<file path="src/rtl/ntt_addr_seq.sv">
// Butterfly address sequencer for NTT/INTT: walks layers, groups and offsets, emitting
// coefficient RAM addresses and zeta ROM indices with valid/ready flow and inter-layer drain gaps.
module ntt_addr_seq #(
    parameter int LOG_N       = 8,
    parameter int MIN_LEN_LOG = 1,
    parameter int GAP         = 4
) (
    input  logic                       clk,
    input  logic                       rst,
    input  logic                       start,
    input  logic                       is_ntt,
    input  logic                       out_ready,
    output logic                       out_valid,
    output logic [LOG_N-1:0]           addr_j,
    output logic [LOG_N-1:0]           addr_jl,
    output logic [LOG_N-2:0]           addr_zeta,
    output logic [$clog2(LOG_N)-1:0]   layer,
    output logic                       layer_done,
    output logic                       busy,
    output logic                       done
);

    localparam int L  = LOG_N - MIN_LEN_LOG;
    localparam int KW = LOG_N - 1;
    localparam int LW = $clog2(LOG_N);
    localparam int GW = $clog2(GAP + 1);

    typedef enum logic [1:0] {IDLE, ISSUE, DRAIN, FINISH} state_t;

    state_t            state_q, state_d;
    logic              mode_q, mode_d;
    logic [KW-1:0]     k_q, k_d;
    logic [LW-1:0]     layer_q, layer_d;
    logic [GW-1:0]     gap_q, gap_d;
    logic              out_valid_q, out_valid_d;
    logic [LOG_N-1:0]  addr_j_q, addr_j_d;
    logic [LOG_N-1:0]  addr_jl_q, addr_jl_d;
    logic [LOG_N-2:0]  addr_zeta_q, addr_zeta_d;
    logic              layer_done_q, layer_done_d;
    logic              busy_q, busy_d;
    logic              done_q, done_d;

    int                span;
    logic [LOG_N-1:0]  kx, len_v, g_v, i_v, grp_v;

    always_comb begin
        state_d      = state_q;
        mode_d       = mode_q;
        k_d          = k_q;
        layer_d      = layer_q;
        gap_d        = gap_q;
        out_valid_d  = 1'b0;
        layer_done_d = 1'b0;
        busy_d       = busy_q;
        done_d       = 1'b0;

        case (state_q)
            IDLE: begin
                busy_d = 1'b0;
                if (start) begin
                    state_d     = ISSUE;
                    mode_d      = is_ntt;
                    k_d         = '0;
                    layer_d     = '0;
                    busy_d      = 1'b1;
                    out_valid_d = 1'b1;
                end
            end
            ISSUE: begin
                out_valid_d = 1'b1;
                if (out_ready) begin
                    if (k_q == {KW{1'b1}}) begin
                        k_d          = '0;
                        out_valid_d  = 1'b0;
                        layer_done_d = 1'b1;
                        gap_d        = '0;
                        if (layer_q == LW'(L - 1)) begin
                            state_d = FINISH;
                            done_d  = 1'b1;
                        end else begin
                            state_d = DRAIN;
                        end
                    end else begin
                        k_d = k_q + KW'(1);
                    end
                end
            end
            DRAIN: begin
                gap_d = gap_q + GW'(1);
                if (gap_q == GW'(GAP - 1)) begin
                    state_d     = ISSUE;
                    layer_d     = layer_q + LW'(1);
                    out_valid_d = 1'b1;
                end
            end
            FINISH: begin
                state_d = IDLE;
                busy_d  = 1'b0;
            end
            default: state_d = IDLE;
        endcase
    end

    // Beat outputs are precomputed from the next counter state so they can be registered;
    // during a stall the next state equals the current one, which keeps them stable.
    always_comb begin
        span        = 0;
        kx          = '0;
        len_v       = '0;
        g_v         = '0;
        i_v         = '0;
        grp_v       = '0;
        addr_j_d    = '0;
        addr_jl_d   = '0;
        addr_zeta_d = '0;
        if (out_valid_d) begin
            span        = mode_d ? (LOG_N - 1 - int'(layer_d)) : (MIN_LEN_LOG + int'(layer_d));
            kx          = LOG_N'(k_d);
            len_v       = LOG_N'(1) << span;
            g_v         = kx >> span;
            i_v         = kx & (len_v - LOG_N'(1));
            grp_v       = LOG_N'(1) << (LOG_N - 1 - span);
            addr_j_d    = (g_v << (span + 1)) | i_v;
            addr_jl_d   = addr_j_d + len_v;
            addr_zeta_d = mode_d ? (LOG_N-1)'(grp_v + g_v)
                                 : (LOG_N-1)'((grp_v << 1) - LOG_N'(1) - g_v);
        end
    end

    always_ff @(posedge clk or posedge rst) begin
        if (rst) begin
            state_q      <= IDLE;
            mode_q       <= 1'b0;
            k_q          <= '0;
            layer_q      <= '0;
            gap_q        <= '0;
            out_valid_q  <= 1'b0;
            addr_j_q     <= '0;
            addr_jl_q    <= '0;
            addr_zeta_q  <= '0;
            layer_done_q <= 1'b0;
            busy_q       <= 1'b0;
            done_q       <= 1'b0;
        end else begin
            state_q      <= state_d;
            mode_q       <= mode_d;
            k_q          <= k_d;
            layer_q      <= layer_d;
            gap_q        <= gap_d;
            out_valid_q  <= out_valid_d;
            addr_j_q     <= addr_j_d;
            addr_jl_q    <= addr_jl_d;
            addr_zeta_q  <= addr_zeta_d;
            layer_done_q <= layer_done_d;
            busy_q       <= busy_d;
            done_q       <= done_d;
        end
    end

    assign out_valid  = out_valid_q;
    assign addr_j     = addr_j_q;
    assign addr_jl    = addr_jl_q;
    assign addr_zeta  = addr_zeta_q;
    assign layer      = layer_q;
    assign layer_done = layer_done_q;
    assign busy       = busy_q;
    assign done       = done_q;

endmodule

</file>
<file path="config.mk">
export PLATFORM = ihp-sg13g2
export DESIGN_NAME = ntt_addr_seq
export DESIGN_NICKNAME = d
export VERILOG_FILES = /design/src/rtl/ntt_addr_seq.sv
export SDC_FILE = /design/constraint.sdc
export NUM_CORES = 1
export LEC_CHECK = 0
export BUFFER_PORTS_ARGS = -buffer_cell sg13g2_buf_4
export CELL_PAD_IN_SITES_DETAIL_PLACEMENT = 1
export CELL_PAD_IN_SITES_GLOBAL_PLACEMENT = 1
export CORE_MARGIN = 20
export CORE_UTILIZATION = 40
export CTS_CLUSTER_SIZE = 5
export DETAILED_ROUTE_END_ITERATION = 12
export PLACE_DENSITY_LB_ADDON = 0.15
export SLEW_MARGIN = 25
export SYNTH_ARGS = -nofsm -noshare
export SYNTH_HDL_FRONTEND = slang
export SYNTH_SLANG_ARGS = --single-unit
</file>
<file path="constraint.sdc">
create_clock -name clk -period 2.3 [get_ports clk]
set_input_delay 0.46 -clock clk [delete_from_list [all_inputs] [get_ports clk]]
set_output_delay 0.46 -clock clk [all_outputs]
set_load 0.005 [all_outputs]
</file>
==> run_results.csv, run 1 <==
group,metric,value,unit
cells_and_area,area_growth,14.1,%
cts,cts.sinks,43,
synthesis,postSynthAreaPerCell,14.1,um^2
cts,cts.clk_slew.worst_paths,0.05,ns
cts,clock_path_buffers,2,
power,power.total,4570,uW
die,die_height,158,um
place,portBuffers,34,
sta,fin_setup_tns,0,ns
global_route,grt_pass1_wl,21.9,mm
die,rows,30,
synthesis,yosysMostFrequentCell,"o21ai_1",
sta,tightest_slew,0.298,ns
worst_setup_path,crit_slowest_cell,"dfrbpq_1",
die,coreArea,0.0134,mm^2
route,routed-wl-metal4,438,um
cts,cts_root_buffer,"buf_4",
global_route,grt_max_degree,9,
global_route,first_global_vias,3363,
route,dr.pass1.iters,4,
synthesis,ys_seq_area_frac,0.376,
worst_setup_path,cpPeakStageDelay,0.29,ns
sta,setup_viol,0,
cts,cts_hold_buf,0,
worst_setup_path,cp-start-kind,"register",
route,drtIter0Drc,237,
run_status,status,"complete, no violations",
run,maxCapViolCount,0,
route,wl_metal2,7.02,mm
global_route,grt-ovfl-total,0,
sta,fmax,469,MHz
place,place_area,0.00623,mm^2
route,avgViaCountPerCell,6.72,
synthesis,synth-main-ff-cell,"dfrbpq_1",
global_route,grt_use_total,0.0783,
die,nWellTaps,0,
worst_setup_path,path_buf_inv,2,
synthesis,synth_area,0.00560,mm^2
cells_and_area,antenna_cells,0,
sta,fin_crit_sh,0.927,
power,leakage,0.423,uW
place,detailedPlace.worstSlack,0.0873,ns
sta,finClkSkew,0.00821,ns
route,wire_per_inst,29.6,um
synthesis,ys_ff_latch,43,
worst_setup_path,r2r_start,"state_q[1]$_DFFE_PP0P_",
cts,cts_tree,"done",
power,max-vdd-ir-drop,7.92,mV
sta,finalWorstSetupSlack,0.169,ns
route,metal3_length,6.59,mm
die,num_io_pins,35,
worst_setup_path,critical-path-top-delay-family,"simple AND/OR/NAND/NOR gates",
hold_path,hold_start,"busy$_DFFE_PP0P_",
sta,drv_fanout,0,
route,drc,0,
synthesis,ys_top_cells_by_count,"47 x o21ai_1, 43 x dfrbpq_1, 41 x nor2_1",
die,dieArea,0.0251,mm^2
worst_setup_path,crit_type,"reg -> reg",
synthesis,syn_inst,396,
worst_setup_path,cp_num_cells,10,
sta,hold_viol_final,0,
route,ant_nets,0,
place,gp_congestion,0.482,
die,start_util,0.418,
synthesis,synth_top_area_frac,0.376,
cts,numCtsBuffers,9,
worst_setup_path,rr_worst_depth,10,
die,die_x,158,um
worst_setup_path,critPathRequiredTime,2.41,ns
sta,finalWorstPathRequiredPeriod,2.13,ns
synthesis,synth.top_cells.by_area,"dfrbpq_1 38%, o21ai_1 7.6%, nor2_1 5.3%",
sta,slew_violations,0,
cells_and_area,drive_gt1_frac,0.143,
worst_setup_path,crit_path_start,"state_q[1]$_DFFE_PP0P_",
cts,clk-insertion-delay-late,0.23,ns
cts,htreeDepth,3,
synthesis,synth_area_leader_cell,"dfrbpq_1",
cells_and_area,final_core_util,0.477,
power,powerDensity,716,mW/mm^2
synthesis,synth_cell_types,40,
cts,cts_resized,0,
synthesis,ys.warnings.count,1,
synthesis,synth_nets,401,
global_route,grt_antenna_before_repair,0,
route,vias,3191,
place,post-dp-hpwl,11.3,mm
sta,rsz0062_at_grt,"false",
worst_setup_path,path_cells,"buf_1 > inv_1 > nand2_1 > nand4_1 > and3_1 > a221oi_1 > nand2b_2 > and3_2 > nor4_1 > nor4_2",
cells_and_area,num-nets-final,477,
sta,max_slew_margin,0.881,
cts,post_cts.repair.setup_buffers,0,
hold_path,hold_path_class,"reg -> reg",
cells_and_area,postLayoutCellArea,0.00639,mm^2
worst_setup_path,worst-path-max-fanout,8,
hold_path,min_path_cells,2,
route,totalWireLength,14.1,mm
worst_setup_path,crit_arrival,2.24,ns
worst_setup_path,cp-end-kind,"register",
[final timing paths]
path | to | slack [ns]
setup / recovery | addr_jl[3]$_DFF_PP0_ | 0.17
hold / removal | busy$_DFFE_PP0P_ | 0.31
setup reg to reg | addr_jl[3]$_DFF_PP0_ | 0.17
hold reg to reg | busy$_DFFE_PP0P_ | 0.31
max in group asynchronous | k_q[3]$_DFF_PP0_ | 1.22
min in group asynchronous | gap_q[2]$_DFFE_PP0P_ | 0.51
[worst register-to-register path: stages, from the launching register on]
cell and delay [ns]:
dfrbpq_1 0.29, buf_1 0.20, inv_1 0.16, nand2_1 0.07, nand4_1 0.21, and3_1 0.25
a221oi_1 0.27, nand2b_2 0.13, and3_2 0.14, nor4_1 0.20, nor4_2 0.08
[where the power goes]
| part | internal (uW) | switching [uW] |
|---|---|---|
| clock | 151 | 190 |
| sequential | 1500 | 125 |
| combinational | 1090 | 1510 |
| total | 2740 | 1830 |
[cells by family after synthesis]
group	synth area share
compound gates	0.206
xor+xnor	0.0156
buf+inv	0.0684
flops	0.376
mux	0.0392
simple gates	0.294
[flip-flops by register name, summed over array words and instances (netlist names)]
signal	cells
k_q	7
layer_done	1
gap_q	3
state_q	2
done	1
layer	3
out_valid	1
busy	1
addr_j	8
addr_zeta	7
mode_q	1
addr_jl	8
[cells in the final DEF (no fill, tap or decap), types with 4 or more instances in the layout]
master and instances:
a21o_1 10, a21oi_1 28, a221oi_1 15, a22oi_1 8, and2_1 14, and3_1 4
buf_1 50, buf_4 43, dfrbpq_1 43, inv_1 27, mux2_1 11, nand2_1 34
nand2b_1 9, nand2b_2 4, nand3_1 15, nand3b_1 4, nand4_1 8, nor2_1 41
nor2b_1 6, nor3_1 10, nor4_1 8, o21ai_1 47, or2_1 4, xnor2_1 4
[metrics by stage]
| stage | instances | hold WS [ns] |
|---|---|---|
| floorplan | 396 | 0.281 |
| global placement | 461 | 0.288 |
| detailed placement | 461 | 0.304 |
| CTS | 475 | 0.318 |
| global route | 475 | 0.343 |
| finish | 475 | 0.315 |
[area by class of cell]
type | instances | area, um^2
multi-input cells | 308 | 3110
inverters | 23 | 131
fillers | 980 | 7000
flip-flops and latches | 43 | 2110
clock buffers | 9 | 131
clock inverters | 5 | 27.2
repair buffers | 87 | 884
[layer usage]
metal   global-route usage  vias up  share of wire
Metal1                   -     1591              -
Metal2               0.187     1537           0.50
Metal3               0.131       63           0.47
Metal4             0.00148        0          0.031
Metal5                   0        -              0
Power figures use the tool's default switching activity.
==> run 2, diff against run 1 <==
--- a/config.mk
+++ b/config.mk
@@ -8,11 +8,10 @@
 export BUFFER_PORTS_ARGS = -buffer_cell sg13g2_buf_4
 export CELL_PAD_IN_SITES_DETAIL_PLACEMENT = 1
 export CELL_PAD_IN_SITES_GLOBAL_PLACEMENT = 1
-export CORE_MARGIN = 20
 export CORE_UTILIZATION = 40
 export CTS_CLUSTER_SIZE = 5
 export DETAILED_ROUTE_END_ITERATION = 12
-export PLACE_DENSITY_LB_ADDON = 0.15
+export PLACE_DENSITY = 0.67
 export SLEW_MARGIN = 25
 export SYNTH_ARGS = -nofsm -noshare
 export SYNTH_HDL_FRONTEND = slang
==> run 2 against run 1 <==
Compared with the run above: first-iteration DRC count up 8.0%; final cell count up 1.1%; utilization up 0.52 points; clock power about the same; clock skew up 0.00088 ns; via count down 1.6%; critical path depth up 2; sequential share of layout area down 0.22 points.
==> run_results.csv, run 2 (synthesized netlist as in run 1, its figures left out) <==
group,metric,value,unit
run_status,status,"complete, no violations",
sta,fin_setup_tns,0,ns
cts,numCtsBuffers,9,
cells_and_area,antenna_cells,0,
place,post-dp-hpwl,11.2,mm
worst_setup_path,r2r_slack,0.18,ns
global_route,grt_pass1_wl,22.6,mm
sta,slew_violations,0,
cts,cts_resized,0,
place,portBuffers,34,
cells_and_area,most-common-layout-cells,"51 x buf_1, 47 x o21ai_1, 43 x dfrbpq_1, 43 x buf_4, 41 x nor2_1",
cts,cts_root_buffer,"buf_4",
die,rows,30,
worst_setup_path,cp-start-kind,"register",
die,dieArea,0.0235,mm^2
global_route,grt-ovfl-total,0,
sta,drv_fanout,0,
cts,clock_path_buffers,2,
worst_setup_path,critical-path-top-delay-family,"simple AND/OR/NAND/NOR gates",
hold_path,hold_start,"busy$_DFFE_PP0P_",
cts,cts_hold_buf,0,
die,start_util,0.420,
sta,fmax,472,MHz
cts,cts.sinks,43,
global_route,first_global_vias,3397,
sta,fin_hold_ws,0.322,ns
worst_setup_path,crit_arrival,2.21,ns
route,totalWireLength,13.8,mm
cells_and_area,drive_gt1_frac,0.150,
global_route,grt_use_total,0.0833,
worst_setup_path,crit_type,"reg -> reg",
route,drtIter0Drc,256,
hold_path,hold_end,"busy$_DFFE_PP0P_",
worst_setup_path,path_cells,"nand3b_1 > buf_1 > buf_2 > nor2_2 > o21ai_1 > a221oi_1 > buf_2 > nand3_1 > nor4_1 > a21o_1 > nor4_1 > nor4_2",
sta,hold_viol_final,0,
power,p_int,2780,uW
route,drc,0,
power,seq_power_share,0.353,
sta,rsz0062_at_grt,"false",
cts,clk-insertion-delay-late,0.24,ns
power,p_switching,1840,uW
route,ant_nets,0,
run,maxCapViolCount,0,
route,dr.pass1.iters,4,
sta,setup_viol,0,
cells_and_area,num-nets-final,482,
cells_and_area,area_growth,14.9,%
power,leakage,0.418,uW
worst_setup_path,cpPeakStageDelay,0.23,ns
sta,fin_crit_sh,0.921,
power,max-vdd-ir-drop,12.8,mV
sta,finalWorstPathRequiredPeriod,2.12,ns
hold_path,hold_path_class,"reg -> reg",
sta,finClkSkew,0.00909,ns
sta,tightest_slew,0.302,ns
route,avgViaCountPerCell,6.54,
worst_setup_path,r2r_start,"gap_q[1]$_DFFE_PP0P_",
power,clkPwrFrac,0.073,
cts,htreeDepth,3,
cts,cts_tree,"done",
worst_setup_path,critPathRequiredTime,2.39,ns
die,die_height,153,um
worst_setup_path,worst-path-max-fanout,7,
sta,max_slew_margin,0.879,
global_route,grt_max_degree,9,
die,coreArea,0.0133,mm^2
die,num_io_pins,35,
worst_setup_path,path_buf_inv,3,
cells_and_area,final_common_cell,"buf_1",
worst_setup_path,crit_slowest_cell,"dfrbpq_1",
hold_path,min_path_cells,2,
power,powerDensity,718,mW/mm^2
worst_setup_path,reg2reg_to,"addr_jl[3]$_DFF_PP0_",
power,sw_frac_of_total,0.397,
cts,cts.clk_slew.worst_paths,0.05,ns
die,nWellTaps,0,
die,die_x,153,um
route,vias,3140,
power,power_frac_comb,0.574,
worst_setup_path,rr_worst_depth,12,
worst_setup_path,cp-end-kind,"register",
route,wire_per_inst,28.9,um
global_route,grt_antenna_before_repair,0,
place,gp_congestion,0.479,
## run 2: layer usage
metal	vias to the layer above	wire, um	global-route usage
Metal1	1604	-	-
Metal2	1495	7260	0.207
Metal3	37	6390	0.135
Metal4	4	189	0
Metal5	-	12	0
## run 2: power groups by stage
stage               Combinational (uW)  Clock, uW  Sequential [uW]
finish                            2650        338             1630
global route                      2960        373             1660
CTS                               2590        343             1630
detailed placement                2580          0             1640
global placement                  2550          0             1640
floorplan                         1750          0             1610
## run 2: worst max path at each step
stage / startpoint / cells after the start / endpoint / slack [ns]
3_3_place_gp: out_ready / 10 / addr_jl[3]$_DFF_PP0_ / 0.11
4_1_cts: gap_q[1]$_DFFE_PP0P_ / 12 / addr_jl[3]$_DFF_PP0_ / 0.19
6_report: gap_q[1]$_DFFE_PP0P_ / 12 / addr_jl[3]$_DFF_PP0_ / 0.18
3_5_place_dp: out_ready / 10 / addr_jl[3]$_DFF_PP0_ / 0.08
2_1_floorplan: out_ready / 11 / addr_jl[3]$_DFF_PP0_ / 0.44
5_1_grt: gap_q[2]$_DFFE_PP0P_ / 12 / addr_jl[3]$_DFF_PP0_ / 0.01
## run 2: cell type report
type / instances / area, um^2
clock buffer: 9 / 131
multi-input combinational: 308 / 3110
sequential: 43 / 2110
timing repair buffer: 92 / 927
inverter: 23 / 131
clock inverter: 5 / 27.2
fill: 973 / 6910
## run 2: timing repair
action	CTS	global route
hold endpoints to repair	0	0
endpoints found under the setup margin	0	11
setup buffers	0	5
## run 2: metrics by stage
| stage | instance area [um^2] | setup WS, ns | utilization | cells | total power (uW) |
|---|---|---|---|---|---|
| finish | 6430 | 0.182 | 0.482 | 480 | 4620 |
| global route | 6430 | 0.0128 | 0.482 | 480 | 4980 |
| CTS | 6390 | 0.191 | 0.479 | 475 | 4560 |
| detailed placement | 6230 | 0.0753 | 0.467 | 461 | 4220 |
| global placement | 6230 | 0.107 | 0.467 | 461 | 4190 |
| floorplan | 5600 | 0.438 | - | 396 | 3350 |
## run 2: worst min-delay path, stage by stage (launching register included)
cell and delay (ns):
dfrbpq_1 0.20, nand2_1 0.05, o21ai_1 0.04
==> run 3, diff against run 2 <==
--- a/config.mk
+++ b/config.mk
@@ -5,13 +5,13 @@
 export SDC_FILE = /design/constraint.sdc
 export NUM_CORES = 1
 export LEC_CHECK = 0
-export BUFFER_PORTS_ARGS = -buffer_cell sg13g2_buf_4
 export CELL_PAD_IN_SITES_DETAIL_PLACEMENT = 1
 export CELL_PAD_IN_SITES_GLOBAL_PLACEMENT = 1
-export CORE_UTILIZATION = 40
+export CORE_UTILIZATION = 45
 export CTS_CLUSTER_SIZE = 5
 export DETAILED_ROUTE_END_ITERATION = 12
-export PLACE_DENSITY = 0.67
+export DONT_BUFFER_PORTS = 1
+export PLACE_DENSITY = 0.71
 export SLEW_MARGIN = 25
 export SYNTH_ARGS = -nofsm -noshare
 export SYNTH_HDL_FRONTEND = slang
==> run 3 against run 2 <==
Compared with the run above: critical path depth is 1 lower; non-clock buffer count is 43 lower; power is 6.6% lower; first-iteration DRC count is 2.0% lower; setup slack better by 0.011 ns; via count is 2.7% lower; flip-flop and latch count stayed put; fmax is 0.52% higher; clock skew hardly changed; hold slack better by 0.0042 ns; largest power group unchanged; routed wire length is 2.2% lower.
==> run_results.csv, run 3 (synthesized netlist as in run 1, its figures left out) <==
group,metric,value,unit
die,start_util,0.461,
die,nWellTaps,0,
cts,cts.sinks,43,
place,placed_cells,418,
route,wire_per_inst,31.0,um
cts,clk-insertion-delay-late,0.24,ns
power,leakage,0.376,uW
power,p_switching,1780,uW
route,ant_nets,0,
hold_path,hold_path_class,"reg -> reg",
place,detailedPlace.worstSlack,0.167,ns
worst_setup_path,critPathRequiredTime,2.42,ns
sta,max_slew_margin,0.889,
sta,fin_setup_tns,0,ns
worst_setup_path,cp-start-kind,"register",
route,avgViaCountPerCell,6.99,
worst_setup_path,path_cells,"buf_1 > nand3b_1 > buf_1 > nor4_1 > mux2_1 > nand2_1 > a21o_1 > nand3_1 > and3_2 > nor4_1 > nor4_2",
power,max-vdd-ir-drop,7.97,mV
sta,rsz0062_at_grt,"false",
power,powerDensity,735,mW/mm^2
power,p_int,2540,uW
power,power_frac_comb,0.537,
worst_setup_path,cp-end-kind,"register",
cts,htreeDepth,3,
cells_and_area,area_growth,4.93,%
cells_and_area,most-common-layout-cells,"47 x o21ai_1, 44 x buf_1, 43 x dfrbpq_1",
cells_and_area,final_cells,437,
power,clkPwrFrac,0.078,
global_route,grt_pass1_wl,21.7,mm
die,coreArea,0.0122,mm^2
sta,finalWorstPathRequiredPeriod,2.11,ns
die,num_io_pins,35,
sta,setup_viol,0,
power,sw_frac_of_total,0.412,
sta,slew_violations,0,
route,drc,0,
global_route,grt_use_total,0.0890,
cts,cts_resized,0,
cells_and_area,antenna_cells,0,
worst_setup_path,crit_arrival,2.23,ns
run_status,status,"complete, no violations",
place,gp_congestion,0.520,
sta,fin_crit_sh,0.916,
cts,numCtsBuffers,9,
worst_setup_path,crit_slowest_cell,"mux2_1",
route,metal3_length,6.08,mm
run,maxCapViolCount,0,
route,wl_metal2,6.97,mm
route,routed-wl-metal4,485,um
global_route,first_global_vias,3173,
cells_and_area,drive_gt1_frac,0.0824,
place,post-dp-hpwl,10.7,mm
sta,finClkSkew,0.00914,ns
global_route,grt_antenna_before_repair,0,
die,dieArea,0.0215,mm^2
cts,cts.clk_slew.worst_paths,0.05,ns
die,die_height,147,um
cells_and_area,final_common_cell,"o21ai_1",
power,seq_power_share,0.385,
place,place_area,0.00568,mm^2
route,totalWireLength,13.5,mm
cells_and_area,postLayoutCellArea,0.00587,mm^2
die,die_x,147,um
route,drtIter0Drc,251,
route,dr.pass1.iters,4,
place,portBuffers,0,
sta,finalWorstSetupSlack,0.193,ns
sta,drv_fanout,0,
worst_setup_path,worst-path-max-fanout,6,
die,rows,29,
cts,clock_path_buffers,2,
cts,cts_root_buffer,"buf_4",
sta,hold_viol_final,0,
sta,tightest_slew,0.278,ns
route,vias,3056,
cts,cts_tree,"done",
worst_setup_path,cpPeakStageDelay,0.27,ns
global_route,grt-ovfl-total,0,
global_route,grt_max_degree,9,
cells_and_area,num-nets-final,439,
worst_setup_path,crit_type,"reg -> reg",
sta,fmax,475,MHz
run 3: cell count changes in the layout (fill, tap and decap cells not counted), sizes merged:
cell	change
buf	-43
run 3: worst max-delay path: cells and delay by family, from the launching register on:
| family | cells | cell delay, ns |
|---|---|---|
| simple gates | 7 | 1.01 |
| buf+inv | 2 | 0.30 |
| mux | 1 | 0.27 |
| flops | 1 | 0.23 |
| compound gates | 1 | 0.17 |
run 3: path summary, 6_finish.rpt:
kind | cells past startpoint | from | slack (ns) | endpoint
worst min register to register | 2 | gap_q[2]$_DFFE_PP0P_ | 0.33 | gap_q[2]$_DFFE_PP0P_
worst max register to register | 11 | state_q[1]$_DFFE_PP0P_ | 0.19 | addr_jl[3]$_DFF_PP0_
max in group asynchronous | 3 | rst | 1.37 | mode_q$_DFF_PP0_
worst max-delay path | 11 | state_q[1]$_DFFE_PP0P_ | 0.19 | addr_jl[3]$_DFF_PP0_
worst min-delay path | 2 | gap_q[2]$_DFFE_PP0P_ | 0.33 | gap_q[2]$_DFFE_PP0P_
min in group asynchronous | 1 | rst | 0.44 | addr_jl[3]$_DFF_PP0_
run 3: final cells by class:
type	count	area, um^2
Fill cell	875	6280
Clock inverter	5	27.2
Multi-Input combinational cell	308	3110
Sequential cell	43	2110
Inverter	23	131
Timing Repair Buffer	49	370
Clock buffer	9	131
run 3: layer usage:
layer   part of all wire  track usage  vias up
Metal3              0.45        0.136       74
Metal1                 -            -     1511
Metal4             0.036            0        0
Metal5                 0            0        -
Metal2              0.52        0.232     1471
run 3: stage by stage:
stage	power (uW)	hold WS [ns]	utilization
after floorplan	3350	0.281	-
after global placement	3870	0.310	0.467
after detailed placement	3910	0.316	0.467
after CTS	4270	0.331	0.480
after global routing	4650	0.354	0.483
final	4310	0.326	0.483
run 3: what timing repair did:
| item | 4_1_cts | 5_1_grt |
|---|---|---|
| setup buffers | 0 | 5 |
| hold buffers | 0 | 0 |
| setup endpoints to repair | 0 | 10 |
run 3: power groups by stage:
stage	registers (uW)	logic [uW]	clock network (uW)
after floorplan	1610	1750	0
after global placement	1680	2190	0
after detailed placement	1690	2230	0
after CTS	1670	2250	344
after global routing	1700	2580	373
final	1660	2320	337
